==> src/rtl/zsig_delay.sv <==
// Multi-channel strobe delay/skew emulator. Each channel reproduces din after
// programmable rise/fall delays, with inertial (glitch-suppressing) or latched mode.
//
// state  | meaning
// S_IDLE | dout matches the sampled input, or a zero-delay edge is copied through
// S_PEND | a transition is counting down in cnt before it is committed to dout
module zsig_delay #(
  parameter int                  CHANNELS = 6,
  parameter int                  CH_W     = 3,
  parameter int                  CNT_W    = 4,
  parameter int                  DEF_RISE = 2,
  parameter int                  DEF_FALL = 3,
  parameter logic [CHANNELS-1:0] RST_VAL  = {CHANNELS{1'b1}}
) (
  input  logic                fclk,
  input  logic                rst_n,
  input  logic [CHANNELS-1:0] din,
  input  logic                cfg_we,
  input  logic [CH_W-1:0]     cfg_ch,
  input  logic [CNT_W-1:0]    cfg_rise,
  input  logic [CNT_W-1:0]    cfg_fall,
  input  logic                cfg_inertial,
  output logic [CHANNELS-1:0] dout,
  output logic [CHANNELS-1:0] busy,
  output logic [CHANNELS-1:0] sup
);

  typedef enum logic {S_IDLE, S_PEND} state_t;

  state_t              state_q [CHANNELS];
  state_t              state_d [CHANNELS];
  logic [CNT_W-1:0]    cnt_q   [CHANNELS];
  logic [CNT_W-1:0]    cnt_d   [CHANNELS];
  logic [CNT_W-1:0]    rise_q  [CHANNELS];
  logic [CNT_W-1:0]    fall_q  [CHANNELS];
  logic [CHANNELS-1:0] inert_q;
  logic [CHANNELS-1:0] din_q;
  logic [CHANNELS-1:0] dout_q;
  logic [CHANNELS-1:0] dout_d;
  logic [CHANNELS-1:0] sup_q;
  logic [CHANNELS-1:0] sup_d;
  logic [CHANNELS-1:0] cfg_hit;

  // Matching against in-range indices only makes out-of-range writes no-ops.
  always_comb begin
    cfg_hit = '0;
    for (int i = 0; i < CHANNELS; i++)
      cfg_hit[i] = cfg_we && (cfg_ch == CH_W'(i));
  end

  always_comb begin
    logic [CNT_W-1:0] dly;
    dly    = '0;
    dout_d = dout_q;
    sup_d  = '0;
    for (int i = 0; i < CHANNELS; i++) begin
      state_d[i] = state_q[i];
      cnt_d[i]   = cnt_q[i];
      dly        = din_q[i] ? rise_q[i] : fall_q[i];
      case (state_q[i])
        S_IDLE: begin
          if (din_q[i] != dout_q[i]) begin
            if (dly == '0) begin
              dout_d[i] = din_q[i];
            end else begin
              cnt_d[i]   = dly - CNT_W'(1);
              state_d[i] = S_PEND;
            end
          end
        end
        S_PEND: begin
          // A reverted input cancels even when the count has just expired.
          if (inert_q[i] && (din_q[i] == dout_q[i])) begin
            state_d[i] = S_IDLE;
            sup_d[i]   = 1'b1;
          end else if (cnt_q[i] == '0) begin
            dout_d[i]  = ~dout_q[i];
            state_d[i] = S_IDLE;
          end else begin
            cnt_d[i] = cnt_q[i] - CNT_W'(1);
          end
        end
        default: state_d[i] = S_IDLE;
      endcase
    end
  end

  always_ff @(posedge fclk or negedge rst_n) begin
    if (!rst_n) begin
      din_q  <= RST_VAL;
      dout_q <= RST_VAL;
      sup_q  <= '0;
      for (int i = 0; i < CHANNELS; i++) begin
        state_q[i] <= S_IDLE;
        cnt_q[i]   <= '0;
      end
    end else begin
      din_q  <= din;
      dout_q <= dout_d;
      sup_q  <= sup_d;
      for (int i = 0; i < CHANNELS; i++) begin
        state_q[i] <= state_d[i];
        cnt_q[i]   <= cnt_d[i];
      end
    end
  end

  always_ff @(posedge fclk or negedge rst_n) begin
    if (!rst_n) begin
      inert_q <= '1;
      for (int i = 0; i < CHANNELS; i++) begin
        rise_q[i] <= CNT_W'(DEF_RISE);
        fall_q[i] <= CNT_W'(DEF_FALL);
      end
    end else begin
      for (int i = 0; i < CHANNELS; i++) begin
        if (cfg_hit[i]) begin
          rise_q[i]  <= cfg_rise;
          fall_q[i]  <= cfg_fall;
          inert_q[i] <= cfg_inertial;
        end
      end
    end
  end

  always_comb begin
    busy = '0;
    for (int i = 0; i < CHANNELS; i++)
      busy[i] = (state_q[i] == S_PEND);
  end

  assign dout = dout_q;
  assign sup  = sup_q;

endmodule

==> config.mk <==
export PLATFORM = asap7
export DESIGN_NAME = zsig_delay
export DESIGN_NICKNAME = d
export VERILOG_FILES = /design/src/rtl/zsig_delay.sv
export SDC_FILE = /design/constraint.sdc
export NUM_CORES = 1
export LEC_CHECK = 0
export CORE_UTILIZATION = 40
export CORNER = WC
export DETAILED_ROUTE_END_ITERATION = 8
export DONT_BUFFER_PORTS = 1
export GPL_ROUTABILITY_DRIVEN = 0
export REMOVE_ABC_BUFFERS = 1
export SLEW_MARGIN = 20
export SYNTH_ARGS = -nofsm -noshare
export SYNTH_HDL_FRONTEND = slang
export SYNTH_SLANG_ARGS = --single-unit
==> constraint.sdc <==
# times in ps, capacitances in fF
create_clock -name fclk -period 605 [get_ports fclk]
set_clock_uncertainty 20 [all_clocks]
set_input_delay 60.5 -clock fclk [delete_from_list [all_inputs] [get_ports fclk]]
set_output_delay 60.5 -clock fclk [all_outputs]
set_load 2 [all_outputs]
Word-level counts from Yosys, hierarchy flattened
Index checks and enable logic that the tools add are counted.
{"block": "word_totals", "regBits": 102, "inputBits": 21, "output_inout_bits": 18}
{"block": "classes", "addsub": 12, "eq_ne": 53, "n_mux": 108, "bitwise_logic": 12, "n_reduce_logical": 37}
{"op": "2-to-1 mux 4 bit", "n": 30}
{"op": "2-to-1 mux 1 bit", "n": 60}
{"op": "!= test 2 bit (second input constant)", "n": 30}
{"op": "zero test 4 bit", "n": 12}
{"op": "one-hot mux 4 bit (2 select lines)", "n": 6}
{"op": "AND reduction 4 bit", "n": 12}
{"op": "subtractor 4 x 1 -> 4 bit (second input constant)", "n": 12}
{"op": "one-hot mux 1 bit (2 select lines)", "n": 12}
{"op": "logical AND 1 bit", "n": 12}
{"op": "!= test 2 x 1 -> 1 bit (second input constant)", "n": 6}
{"op": "NOT 1 bit", "n": 12}
{"op": "equality test 1 bit", "n": 6}
{"op": "equality test 3 x 2 -> 1 bit (second input constant)", "n": 2}
{"op": "equality test 3 bit (second input constant)", "n": 2}
{"op": "!= test 1 bit", "n": 6}
{"op": "equality test 3 x 1 -> 1 bit (second input constant)", "n": 1}
{"op": "zero test 3 bit", "n": 1}

Logic depth before layout (Yosys ltp)
Gate-level depths: netlist (run 1).
{"block": "depth", "ltp_word": 5, "ltp_mapped": 8, "depth_no_buf": 6}

Worst setup path before layout (run 1)
OpenSTA, ideal clock, no wires.
{"block": "synth_timing", "path_type": "reg2reg", "from": "register din_q[5]", "to": "register cnt_q[3] (netlist bit)", "setup_ps": 12.0, "arrival_time_ps": 403.6, "required_time_ps": 573.0, "slack_ps": 169.5, "path_stages_with_launch": 8, "synth_period_minus_slack_ps": 435.5, "path_cell_list": "DFFASRHQNx1 -> BUFx12f -> NAND2x1 -> OA211x2 -> OR4x1 -> OA211x2 -> AO21x1 -> AO21x2"}
{"block": "synth_between", "elab_chain_cells": 5}
{"element": "start, declared", "line": "37", "rtl": "logic [CHANNELS-1:0] din_q;"}
{"element": "start signal, assigned", "line": "98", "rtl": "din_q <= din;"}
{"element": "2-to-1 mux 4 bit", "line": "59", "rtl": "dly = din_q[i] ? rise_q[i] : fall_q[i];"}
{"element": "subtractor 4 x 1 -> 4 bit", "line": "66", "rtl": "cnt_d[i] = dly - CNT_W'(1);"}
{"element": "2-to-1 mux 4 bit", "line": "63", "rtl": "if (dly == '0) begin"}
{"element": "2-to-1 mux 4 bit", "line": "62", "rtl": "if (din_q[i] != dout_q[i]) begin"}
{"element": "one-hot mux 4 bit (2 select lines)", "line": "60", "rtl": "case (state_q[i])"}
{"element": "end signal, assigned by index", "line": "103", "rtl": "cnt_q[i] <= cnt_d[i];"}
{"element": "end, declared", "line": "32", "rtl": "logic [CNT_W-1:0] cnt_q [CHANNELS];"}
Parallel ways exist; a longest one is shown, timed or not. The select of a mux whose other input is x is not followed.
A chain may end at the register's enable or synchronous reset.

Final worst setup path (run 1)
{"block": "layout_timing", "from": "register din_q[5]", "to": "register cnt_q[1] (netlist bit)"}
The elaborated chain is that of the path after synthesis.

==> results of run 1 <==
[layer usage]
layer	wire, um	vias up	GRT usage (%)
M1	-	2166	-
M2	592	3155	16.5
M3	750	219	14.5
M4	125	31	1.96
M5	35	0	1.92
M6	0	0	0
M7	0	-	0
[cells in the mapped netlist (9+ instances only)]
master	number	area [um^2]
BUFx2	22	1.60
DFFASRHQNx1	102	38.7
AO21x1	66	5.77
AOI21x1	22	2.57
INVx1	67	2.93
OR2x2	17	1.49
OA21x2	42	4.29
AND2x2	9	0.787
AND4x1	23	2.35
NAND2x1	55	4.81
XNOR2x2	12	1.92
OA211x2	19	2.22
NOR2x1	70	6.12
OAI21x1	16	1.87
[path summary, 6_finish.rpt]
check | cells after the start | slack [ps] | end | startpoint
max | 6 | 114 | cnt_q[1] | din_q[5]
min in group asynchronous | 5 | 23 | din_q[1] | rst_n
min reg2reg | 2 | 87 | fall_q[18] | fall_q[18]
min | 3 | 11 | fall_q[3] | cfg_fall[3]
max in group asynchronous | 7 | 360 | fall_q[4] | rst_n
max reg2reg | 6 | 114 | cnt_q[1] | din_q[5]
[flip-flops by register name (all words and copies together) (netlist names)]
name,cells
cnt_q,24
fall_q,24
rise_q,24
busy,6
din_q,6
dout,6
inert_q,6
sup,6
[critical path, cell delays in order (launching register included)]
cell and delay (ps):
DFFASRHQNx1 152, AND5x1 77, AO21x1 37, NOR2x1 18
AO32x1 86, NAND2x1 37, OA21x2 36
[cell families (layout without fill, tap and decap cells)]
group / after synthesis / after routing / synth area share [%]
other: 1 / 102 / 0.0527
and+or+nand+nor: 190 / 190 / 20.7
DFF: 102 / 102 / 46.6
buffers and inverters: 97 / 159 / 6.91
AOI/OAI and AO/OA: 178 / 178 / 22.3
xor gates and xnor gates: 18 / 18 / 3.48
[power by group through the flow]
stage	clock network (mW)	registers, mW	logic [mW]
finish	0.0894	0.269	0.361
detailed placement	0	0.273	0.347
global route	0.0964	0.273	0.382
floorplan	0	0.277	0.304
global placement	0	0.272	0.340
CTS	0.0916	0.269	0.360
[final cells by class]
class,count,area (um^2),share of cell area (%)
sequential,102,38.7,40.3
multi-input combinational,386,38.5,40.1
timing repair buffer,76,6.55,6.82
tie,102,4.46,4.65
tap,106,3.09,3.22
inverter,67,2.93,3.05
clock buffer,11,1.30,1.35
clock inverter,5,0.496,0.516
==> metrics.md, run 1 <==
| Metric | Value |
|---|---|
| Top FF cell, synth | `DFFASRHQNx1` |
| Peak supply drop | `1.88 mV` |
| Post-DP HPWL | `~1000 um` |
| Die width | `roughly 16 um` |
| CP required | `~660 ps` |
| Slew Limit Fails | `0` |
| Dpl cells | `769` |
| Synth warnings | `1` |
| RSZ-0062 raised after global routing | `no` |
| Asr flop ratio synth | `100%` |
| Postcts setup bufs | `0` |
| Area grow syn2layout | `15.7%` |
| CTS root buf | `BUFx4` |
| WL final | `about 1500 um` |
| First-pass GRT wire length | `about 2500 um` |
| Finished Layout Cells | `around 860` |
| Sequential share of the synthesized area | `46.6%` |
| Cell count after synthesis | `586` |
| Highest-count cells in the layout ignoring fill and taps | `DFFASRHQNx1, TIEHIx1, NOR2x1` |
| Worst Slack Setup Final | `between 100 and 150 ps` |
| CTS H-tree lvls | `3` |
| Syn Area/Cell | `0.142 um^2` |
| Post-route ant nets | `0` |
| Number of fill cells | `1015` |
| Die Y-Extent | `approximately 16 um` |
| Worst Setup Path Type | `flop to flop` |
| Max FO, Critical Path | `11` |
| Logic pwr share | `between 50% and 60%` |
| Pre-CTS WS | `121 ps` |
| Drt wl/cell | `1.76 um` |
| Hold Path Class | `input port to flop` |
| DRC errors left | `0` |
| WP data arrival | `543 ps` |
| Status | `finished clean` |
| Placed Area | `between 80 and 90 um^2` |
| I/O pin cnt | `39` |
| Number of CTS-inserted buffers | `9` |
| Starting Density | `approximately two fifths` |
| Worst Max-Slew Pin Slew | `242 ps` |
| Synthesized area | `slightly above 80 um^2` |
| Crit path time final | `491 ps` |
| Clk pwr share | `between 10 and 15%` |
| Drt first pass iters | `4` |
| Hold slack | `around 11 ps` |
| Fin. Hold Viols | `0` |
| CTS Hold Bufs | `59` |
| Setup TNS | `0 ps` |
| Max_slew headroom | `between 20% and 30%` |
| Vias per cell | `~6.5` |
| CP endpoint kind | `flop` |
| Switching power | `between 200 and 300 uW` |
| Net Sw Frac | `39.4%` |
| Critical path launch point type | `flop` |
| Clock buffer depth | `2` |
| Total number of vias | `approximately 5600` |
| Layout Nets | `between 700 and 800` |
| Final Instance Area | `96.0 um^2` |
| Die Area | `269 um^2` |
| Clock sinks | `102` |
| Max-Cap Viols | `0` |
| GRT Util Overall | `7.12%` |
| TritonCTS clock tree | `done` |
| PortBufs | `0` |
| Sequential power share | `about 37%` |
| GRT Residual Overflow | `0` |
| Pleak | `between 800 and 900 nW` |
| Final Util | `a little under half` |
| Later-pin clock latency in the skew report | `roughly 98 ps` |
| Clk pin slew, worst setup/hold paths | `47 ps` |
| Fmax | `~2 GHz` |
| Power Internal | `approximately 430 uW` |
| Pwr Density | `around 7500 nW/um^2` |
| Ant diodes | `0` |
| Largest net degree at the start of global routing | `a little under 100` |
| Design Power | `roughly 720 uW` |
| Fin crit share | `between 80% and 90%` |
| Share of layout cells above drive strength 1 | `26.6%` |
| Vias in the first global route | `~5300` |
| Iteration-0 DRC Markers | `~130` |
| Core Rows | `53` |
| Core Area | `206 um^2` |
| Library cells used by synthesis | `29` |
| Final setup fails | `0` |
| Synthesized flop and latch total | `102` |
No activity file was read; power rests on OpenSTA's default activity.
==> run 2: changes to the inputs <==
Settings changed: ABC_AREA set to 1.
Clock period 605 ps to 410 ps, I/O delays scaled along.
==> metrics.md, run 2 <==
| Metric | Value |
|---|---|
| Status | `finished clean` |
| Fin crit share | `99.3% (+18 points)` |
| Critical path launch point type | `flop` |
| Clock sinks | `102 (unchanged)` |
| Count leader, synth | `DFFASRHQNx1` |
| Max-Cap Viols | `0 (unchanged)` |
| Largest net degree at the start of global routing | `67 (-32%)` |
| Simple-Gate Fraction of Synth Area | `27.3% (+6.6 points)` |
| Cell count after synthesis | `650 (+11%)` |
| Adder-Cell Fraction of Synth Area | `0% (unchanged)` |
| Crit path cell chain | `BUFx6f > INVx4 > NAND2x2 > NAND2x2 > NAND2x2 > OAI21x1 > NAND2x2 > OR2x2 > NAND2x2` |
| Layout Nets | `870 (+14%)` |
| Clk pin slew, worst setup/hold paths | `47 ps (about the same)` |
| Setup TNS | `0 ps (unchanged)` |
| Clk pwr share | `10.6% (-1.8 points)` |
| Drt wl/cell | `1.71 um (-2.7%)` |
| Share of layout cells above drive strength 1 | `30.0% (+3.4 points)` |
| PortBufs | `0 (unchanged)` |
| Synth top area cells | `DFFASRHQNx1, NOR2x1, AO21x1` |
| Final setup fails | `0 (unchanged)` |
| CP endpoint kind | `flop` |
| Logic pwr share | `57.7% (+7.5 points)` |
| Asr flop ratio synth | `100% (unchanged)` |
| Fmax | `2.46 GHz (+21%)` |
| Die width | `17.2 um (+4.8%)` |
| DRC errors left | `0 (unchanged)` |
| Synthesized area | `92.3 um^2 (+11%)` |
| Synth warnings | `1 (unchanged)` |
| Placed Area | `99.2 um^2 (+13%)` |
| RSZ-0062 raised after global routing | `yes` |
| Top FF cell, synth | `DFFASRHQNx1` |
| Later-pin clock latency in the skew report | `100 ps (+2 ps)` |
| Register area | `38.7 um^2 (unchanged)` |
| Power Internal | `667 uW (+54%)` |
| Hold Path Class | `input port to flop` |
| Sequential power share | `31.8% (-5.6 points)` |
| I/O pin cnt | `39 (unchanged)` |
| Drt first pass iters | `3 (-1)` |
| Die Y-Extent | `17.2 um (+4.8%)` |
| M4 GRT Util | `1.97% (+0.0035 points)` |
| GRT Max-Usage Layer | `M2` |
| Synthesized flop and latch total | `102 (unchanged)` |
| CP top delay family | `simple AND/OR/NAND/NOR gates` |
| CP max stage delay | `103 ps (-49 ps)` |
| Total number of vias | `5955 (+6.9%)` |
| Highest-count cells in the layout ignoring fill and taps | `DFFASRHQNx1, TIEHIx1, BUFx2` |
| Sequential share of the synthesized area | `41.9% (-4.7 points)` |
| CTS H-tree lvls | `3 (unchanged)` |
| CTS root buf | `BUFx4` |
| Yosys top cell by area | `DFFASRHQNx1` |
| Starting Density | `41.1% (+0.75 points)` |
| Yosys top cell area share | `41.9% (-4.7 points)` |
| Net Sw Frac | `43.6% (+4.2 points)` |
| Crit-path most repeated cell | `NAND2x2` |
| GRT Util Overall | `7.08% (-0.033 points)` |
| Die Area | `295 um^2 (+9.9%)` |
| WP data arrival | `459 ps (-83 ps)` |
| TritonCTS clock tree | `done` |
| R2R setup slack | `3 ps (-111 ps)` |
| Largest family of logic cells by synthesized area | `simple AND/OR/NAND/NOR gates` |
| Pleak | `914 nW (+10%)` |
| CP required | `462 ps (-194 ps)` |
| Critical path's slowest cell | `DFFASRHQNx1` |
| WL final | `1650 um (+9.7%)` |
| Vias in the first global route | `5671 (+6.0%)` |
| Synth top cells by count | `DFFASRHQNx1, NOR2x1, AO21x1` |
| Xor and xnor fraction of the mapped netlist area | `4.19% (+0.71 points)` |
| Core Rows | `55 (+3.8%)` |
| M3 usage | `14.5% (about the same)` |
| Slew Limit Fails | `0 (unchanged)` |
| Library cells used by synthesis | `24 (-17%)` |
| Area grow syn2layout | `16.6%` |
| Worst Setup Path Type | `flop to flop` |
| Max FO, Critical Path | `10 (-1)` |
| Clock buffer depth | `2 (unchanged)` |
| First-pass GRT wire length | `2770 um (+12%)` |
| Worst Max-Slew Pin Slew | `142 ps (-99.4 ps)` |
| Compound-Gate Fraction of Synth Area | `19.3% (-3.0 points)` |
| Ant diodes | `0 (unchanged)` |
| Max_slew headroom | `55.5% (+31 points)` |
| Fin. Hold Viols | `0 (unchanged)` |
| Design Power | `1.18 mW (+65%)` |
| Post-DP HPWL | `1110 um (+6.2%)` |
| Number of CTS-inserted buffers | `9 (unchanged)` |
| Post-route ant nets | `0 (unchanged)` |
| Buf/Inv on CP | `2 (+2)` |
| M2 usage | `16.6% (+0.15 points)` |
| Pwr Density | `11000 nW/um^2 (+47%)` |
| Crit path time final | `407 ps (-84.3 ps)` |
| Final Instance Area | `108 um^2 (+12%)` |
| GRT Residual Overflow | `0 (unchanged)` |
| Syn Area/Cell | `0.142 um^2 (+0.31%)` |
| Peak supply drop | `4.44 mV (+140%)` |
| Number of fill cells | `1165 (+15%)` |
| Largest regs | `cnt_q (24), fall_q (24), rise_q (24)` |
| Iteration-0 DRC Markers | `84 (-35%)` |
| Switching power | `516 uW (+82%)` |
| Core Area | `225 um^2 (+9.2%)` |
| Vias per cell | `6.18 (-5.2%)` |
| Area of the multi-input gates | `47.0 um^2 (+22%)` |
==> run 2: cells by family after synthesis <==
kind of cell	Yosys count
simple gates	248
compound gates	175
flops	102
buf+inv	101
xor+xnor	23
other cells	1
==> run 2: path summary, 6_finish.rpt <==
path                           start    endpoint  cells after the start
min in group asynchronous      rst_n     dout[3]                      4
hold / removal             cfg_ch[0]  fall_q[18]                      3
setup reg to reg            din_q[2]   cnt_q[15]                      9
max in group asynchronous      rst_n   cnt_q[16]                      5
setup / recovery            din_q[2]   cnt_q[15]                      9
hold reg to reg             cnt_q[1]    cnt_q[1]                      1
==> run 2: per-stage QoR <==
| stage | setup WS (ps) | cells | utilization [%] | hold slack [ps] |
|---|---|---|---|---|
| global route | -9.16 | 964 | 47.9 | 0.264 |
| finish | 2.90 | 964 | 47.9 | 6.83 |
| global placement | 15.4 | 861 | 44.2 | -3.34 |
| floorplan | -45.0 | 727 | - | -21.8 |
| CTS | 5.10 | 953 | 47.5 | 0.842 |
| detailed placement | 9.88 | 861 | 44.2 | -2.09 |
==> run 2: repair_timing <==
action | CTS | global route
setup buffers | 0 | 10
hold endpoints to repair | 162 | 0
hold buffers | 76 | 0
endpoints found under the setup margin | 0 | 21
==> run 2: final cells by class <==
| type | count | area share, % |
|---|---|---|
| clock buffers | 12 | 1.18 |
| clock inverters | 4 | 0.339 |
| inverters | 77 | 3.45 |
| multi-input cells | 446 | 43.7 |
| flip-flops and latches | 102 | 35.9 |
| well taps | 110 | 2.98 |
| tie cells | 102 | 4.14 |
| repair buffers | 111 | 8.29 |
==> run 2: routing by layer <==
layer | share of wire (%) | routed length (um) | vias up
M2 | 40 | 663 | 3356
M6 | 0 | 0 | 0
M4 | 7.3 | 121 | 23
M1 | - | - | 2330
M3 | 51 | 834 | 246
M7 | 0 | 0 | -
M5 | 1.8 | 30 | 0
==> run 2: worst min-delay path, stage by stage <==
cell and delay [ps]:
AND3x1 20, BUFx2 51, AO21x1 41
==> run 2: power by group through the flow <==
stage / sequential, mW / combinational [mW] / clock, mW
floorplan: 0.403 / 0.549 / 0
global placement: 0.383 / 0.633 / 0
detailed placement: 0.383 / 0.642 / 0
CTS: 0.377 / 0.664 / 0.129
global route: 0.382 / 0.721 / 0.135
finish: 0.376 / 0.683 / 0.125
==> run 3: changes to the inputs <==
Settings changed: ABC_AREA 1 to unset.
==> metrics.md, run 3 (synthesized netlist as in run 1, its figures left out) <==
| Metric | Value |
|---|---|
| Status | `finished, violations left` |
| Failing checks | `setup timing` |
| Crit path cell chain | `BUFx6f > NAND2x1 > OA211x2 > OR4x1 > BUFx6f > NOR2x2 > AO21x1 > AO21x2` |
| Iteration-0 DRC Markers | `117 (+39%)` |
| Hold Path Class | `input port to flop` |
| GRT Util Overall | `7.84% (+0.75 points)` |
| PortBufs | `0 (unchanged)` |
| Total number of vias | `6256 (+5.1%)` |
| Post-route ant nets | `0 (unchanged)` |
| Clock sinks | `102 (unchanged)` |
| Number of CTS-inserted buffers | `9 (unchanged)` |
| Drt wl/cell | `1.72 um (+0.75%)` |
| RSZ-0062 raised after global routing | `yes` |
| Setup TNS | `-129 ps (-129 ps)` |
| DRC errors left | `0 (unchanged)` |
| Crit path time final | `432 ps (+25.1 ps)` |
| Area grow syn2layout | `29.1%` |
| GRT Max-Usage Layer | `M2` |
| Finished Layout Cells | `987 (+2.4%)` |
| CTS H-tree lvls | `3 (unchanged)` |
| Critical path depth | `8 (-1)` |
| Peak supply drop | `3.04 mV (-32%)` |
| Number of fill cells | `1095 (-6.0%)` |
| R2R cell count | `8 (-1)` |
| First-pass GRT wire length | `2710 um (-2.1%)` |
| WP data arrival | `481 ps (+22 ps)` |
| Max FO, Critical Path | `7 (-3)` |
| M2 usage | `17.3% (+0.65 points)` |
| M4 GRT Util | `2.07% (+0.10 points)` |
| Design Power | `1.22 mW (+2.9%)` |
| Die width | `16.4 um (-4.6%)` |
| Starting Density | `40.4% (-0.75 points)` |
| WHS Path Cells | `3 (unchanged)` |
| CP endpoint kind | `flop` |
| Core Area | `206 um^2 (-8.5%)` |
| Layout Nets | `898 (+3.2%)` |
| Most common cell after layout, fill and taps aside | `BUFx2` |
| Post-DP HPWL | `1120 um (+0.41%)` |
| Share of layout cells above drive strength 1 | `38.7% (+8.7 points)` |
| CTS root buf | `BUFx4` |
| Fin crit share | `105% (+6.1 points)` |
| Dpl cells | `864 (+0.35%)` |
| Pwr Density | `11400 nW/um^2 (+3.4%)` |
| Buf/Inv on CP | `2 (unchanged)` |
| Critical path launch point type | `flop` |
| Die Y-Extent | `16.4 um (-4.6%)` |
| Die Area | `269 um^2 (-9.0%)` |
| GRT Residual Overflow | `0 (unchanged)` |
| Clock buffer depth | `2 (unchanged)` |
| Core Rows | `53 (-3.6%)` |
| Highest-count cells in the layout ignoring fill and taps | `BUFx2, DFFASRHQNx1, TIEHIx1` |
| Pleak | `989 nW (+8.2%)` |
| CP max stage delay | `105 ps (+2 ps)` |
| Vias per cell | `6.34 (+2.6%)` |
| Final setup fails | `10 (+10)` |
| Critical path's slowest cell | `DFFASRHQNx1` |
| Max_slew headroom | `44.9% (-11 points)` |
| Final Util | `52.1% (+4.2 points)` |
| Slew Limit Fails | `0 (unchanged)` |
| TritonCTS clock tree | `done` |
| CP required | `459 ps (-3 ps)` |
| CP top delay family | `compound AO/OA/AOI/OAI gates` |
| Pre-CTS WS | `-19.2 ps (-29.1 ps)` |
| Worst Setup Path Type | `flop to flop` |
| Later-pin clock latency in the skew report | `98 ps (-2 ps)` |
| Largest regs | `cnt_q (24), fall_q (24), rise_q (24)` |
| M3 usage | `16.9% (+2.5 points)` |
| Worst Max-Slew Pin Slew | `176 ps (+34.0 ps)` |
| R2R setup slack | `-22 ps (-25 ps)` |
| I/O pin cnt | `39 (unchanged)` |
| Vias in the first global route | `5905 (+4.1%)` |
| Clk pin slew, worst setup/hold paths | `47 ps (about the same)` |
| Drt first pass iters | `4 (+1)` |
| Largest net degree at the start of global routing | `67 (unchanged)` |
| Crit-path most repeated cell | `BUFx6f` |
| Worst Slack Setup Final | `-22.2 ps (-25.1 ps)` |
| Max-Cap Viols | `0 (unchanged)` |
| WL final | `1700 um (+3.2%)` |
| Ant diodes | `0 (unchanged)` |
| Fin. Hold Viols | `0 (unchanged)` |
| Fmax | `2.31 GHz (-5.8%)` |
[run 3: report_power, final]
part / internal (mW) / switching, mW
registers: 0.319 / 0.0581
logic: 0.379 / 0.327
clock network: 0.0573 / 0.0768
total: 0.755 / 0.462
[run 3: path summary, 6_finish.rpt]
| path | start | to |
|---|---|---|
| worst max-delay path | din_q[5] | cnt_q[3] |
| worst min-delay path | cfg_we | rise_q[0] |
| worst max register to register | din_q[5] | cnt_q[3] |
| worst min register to register | fall_q[15] | fall_q[15] |
| max in group asynchronous | rst_n | rise_q[6] |
| min in group asynchronous | rst_n | dout[1] |
[run 3: what timing repair did]
item,CTS,global route
hold buffers,80,3
setup buffers,15,9
pin swaps,30,28
endpoints found under the setup margin,20,22
endpoints found under the hold margin,162,7
gates cloned,2,1
[run 3: per-layer routing]
layer / part of all wire [%] / vias up / wire length, um
M4: 9.3 / 31 / 158
M2: 36 / 3492 / 608
M7: 0 / - / 0
M6: 0 / 0 / 0
M1: - / 2440 / -
M5: 1.8 / 0 / 30
M3: 53 / 293 / 904
[run 3: layout make-up]
type                            count  area [um^2]  share of cell area, %
Tie cell                          102         4.46                   4.17
Multi-Input combinational cell    389         39.5                   36.9
Clock inverter                      3        0.306                  0.286
Tap cell                          106         3.09                   2.89
Sequential cell                   102         38.7                   36.1
Clock buffer                       12         1.50                   1.40
Inverter                           67         2.97                   2.78
Timing Repair Buffer              206         16.6                   15.5
[run 3: worst register-to-register path: stages (launching register included)]
cell and delay [ps]:
DFFASRHQNx1 105, BUFx6f 39, NAND2x1 13, OA211x2 55, OR4x1 69, BUFx6f 35, NOR2x2 12, AO21x1 27
AO21x2 30
[run 3: stage by stage]
step / instance area, um^2 / hold slack, ps
6_report: 107 / 4.51
2_1_floorplan: 84.6 / -21.8
3_3_place_gp: 95.9 / -3.81
5_1_grt: 107 / 0.0359
4_1_cts: 105 / 0.153
3_5_place_dp: 95.9 / -2.86
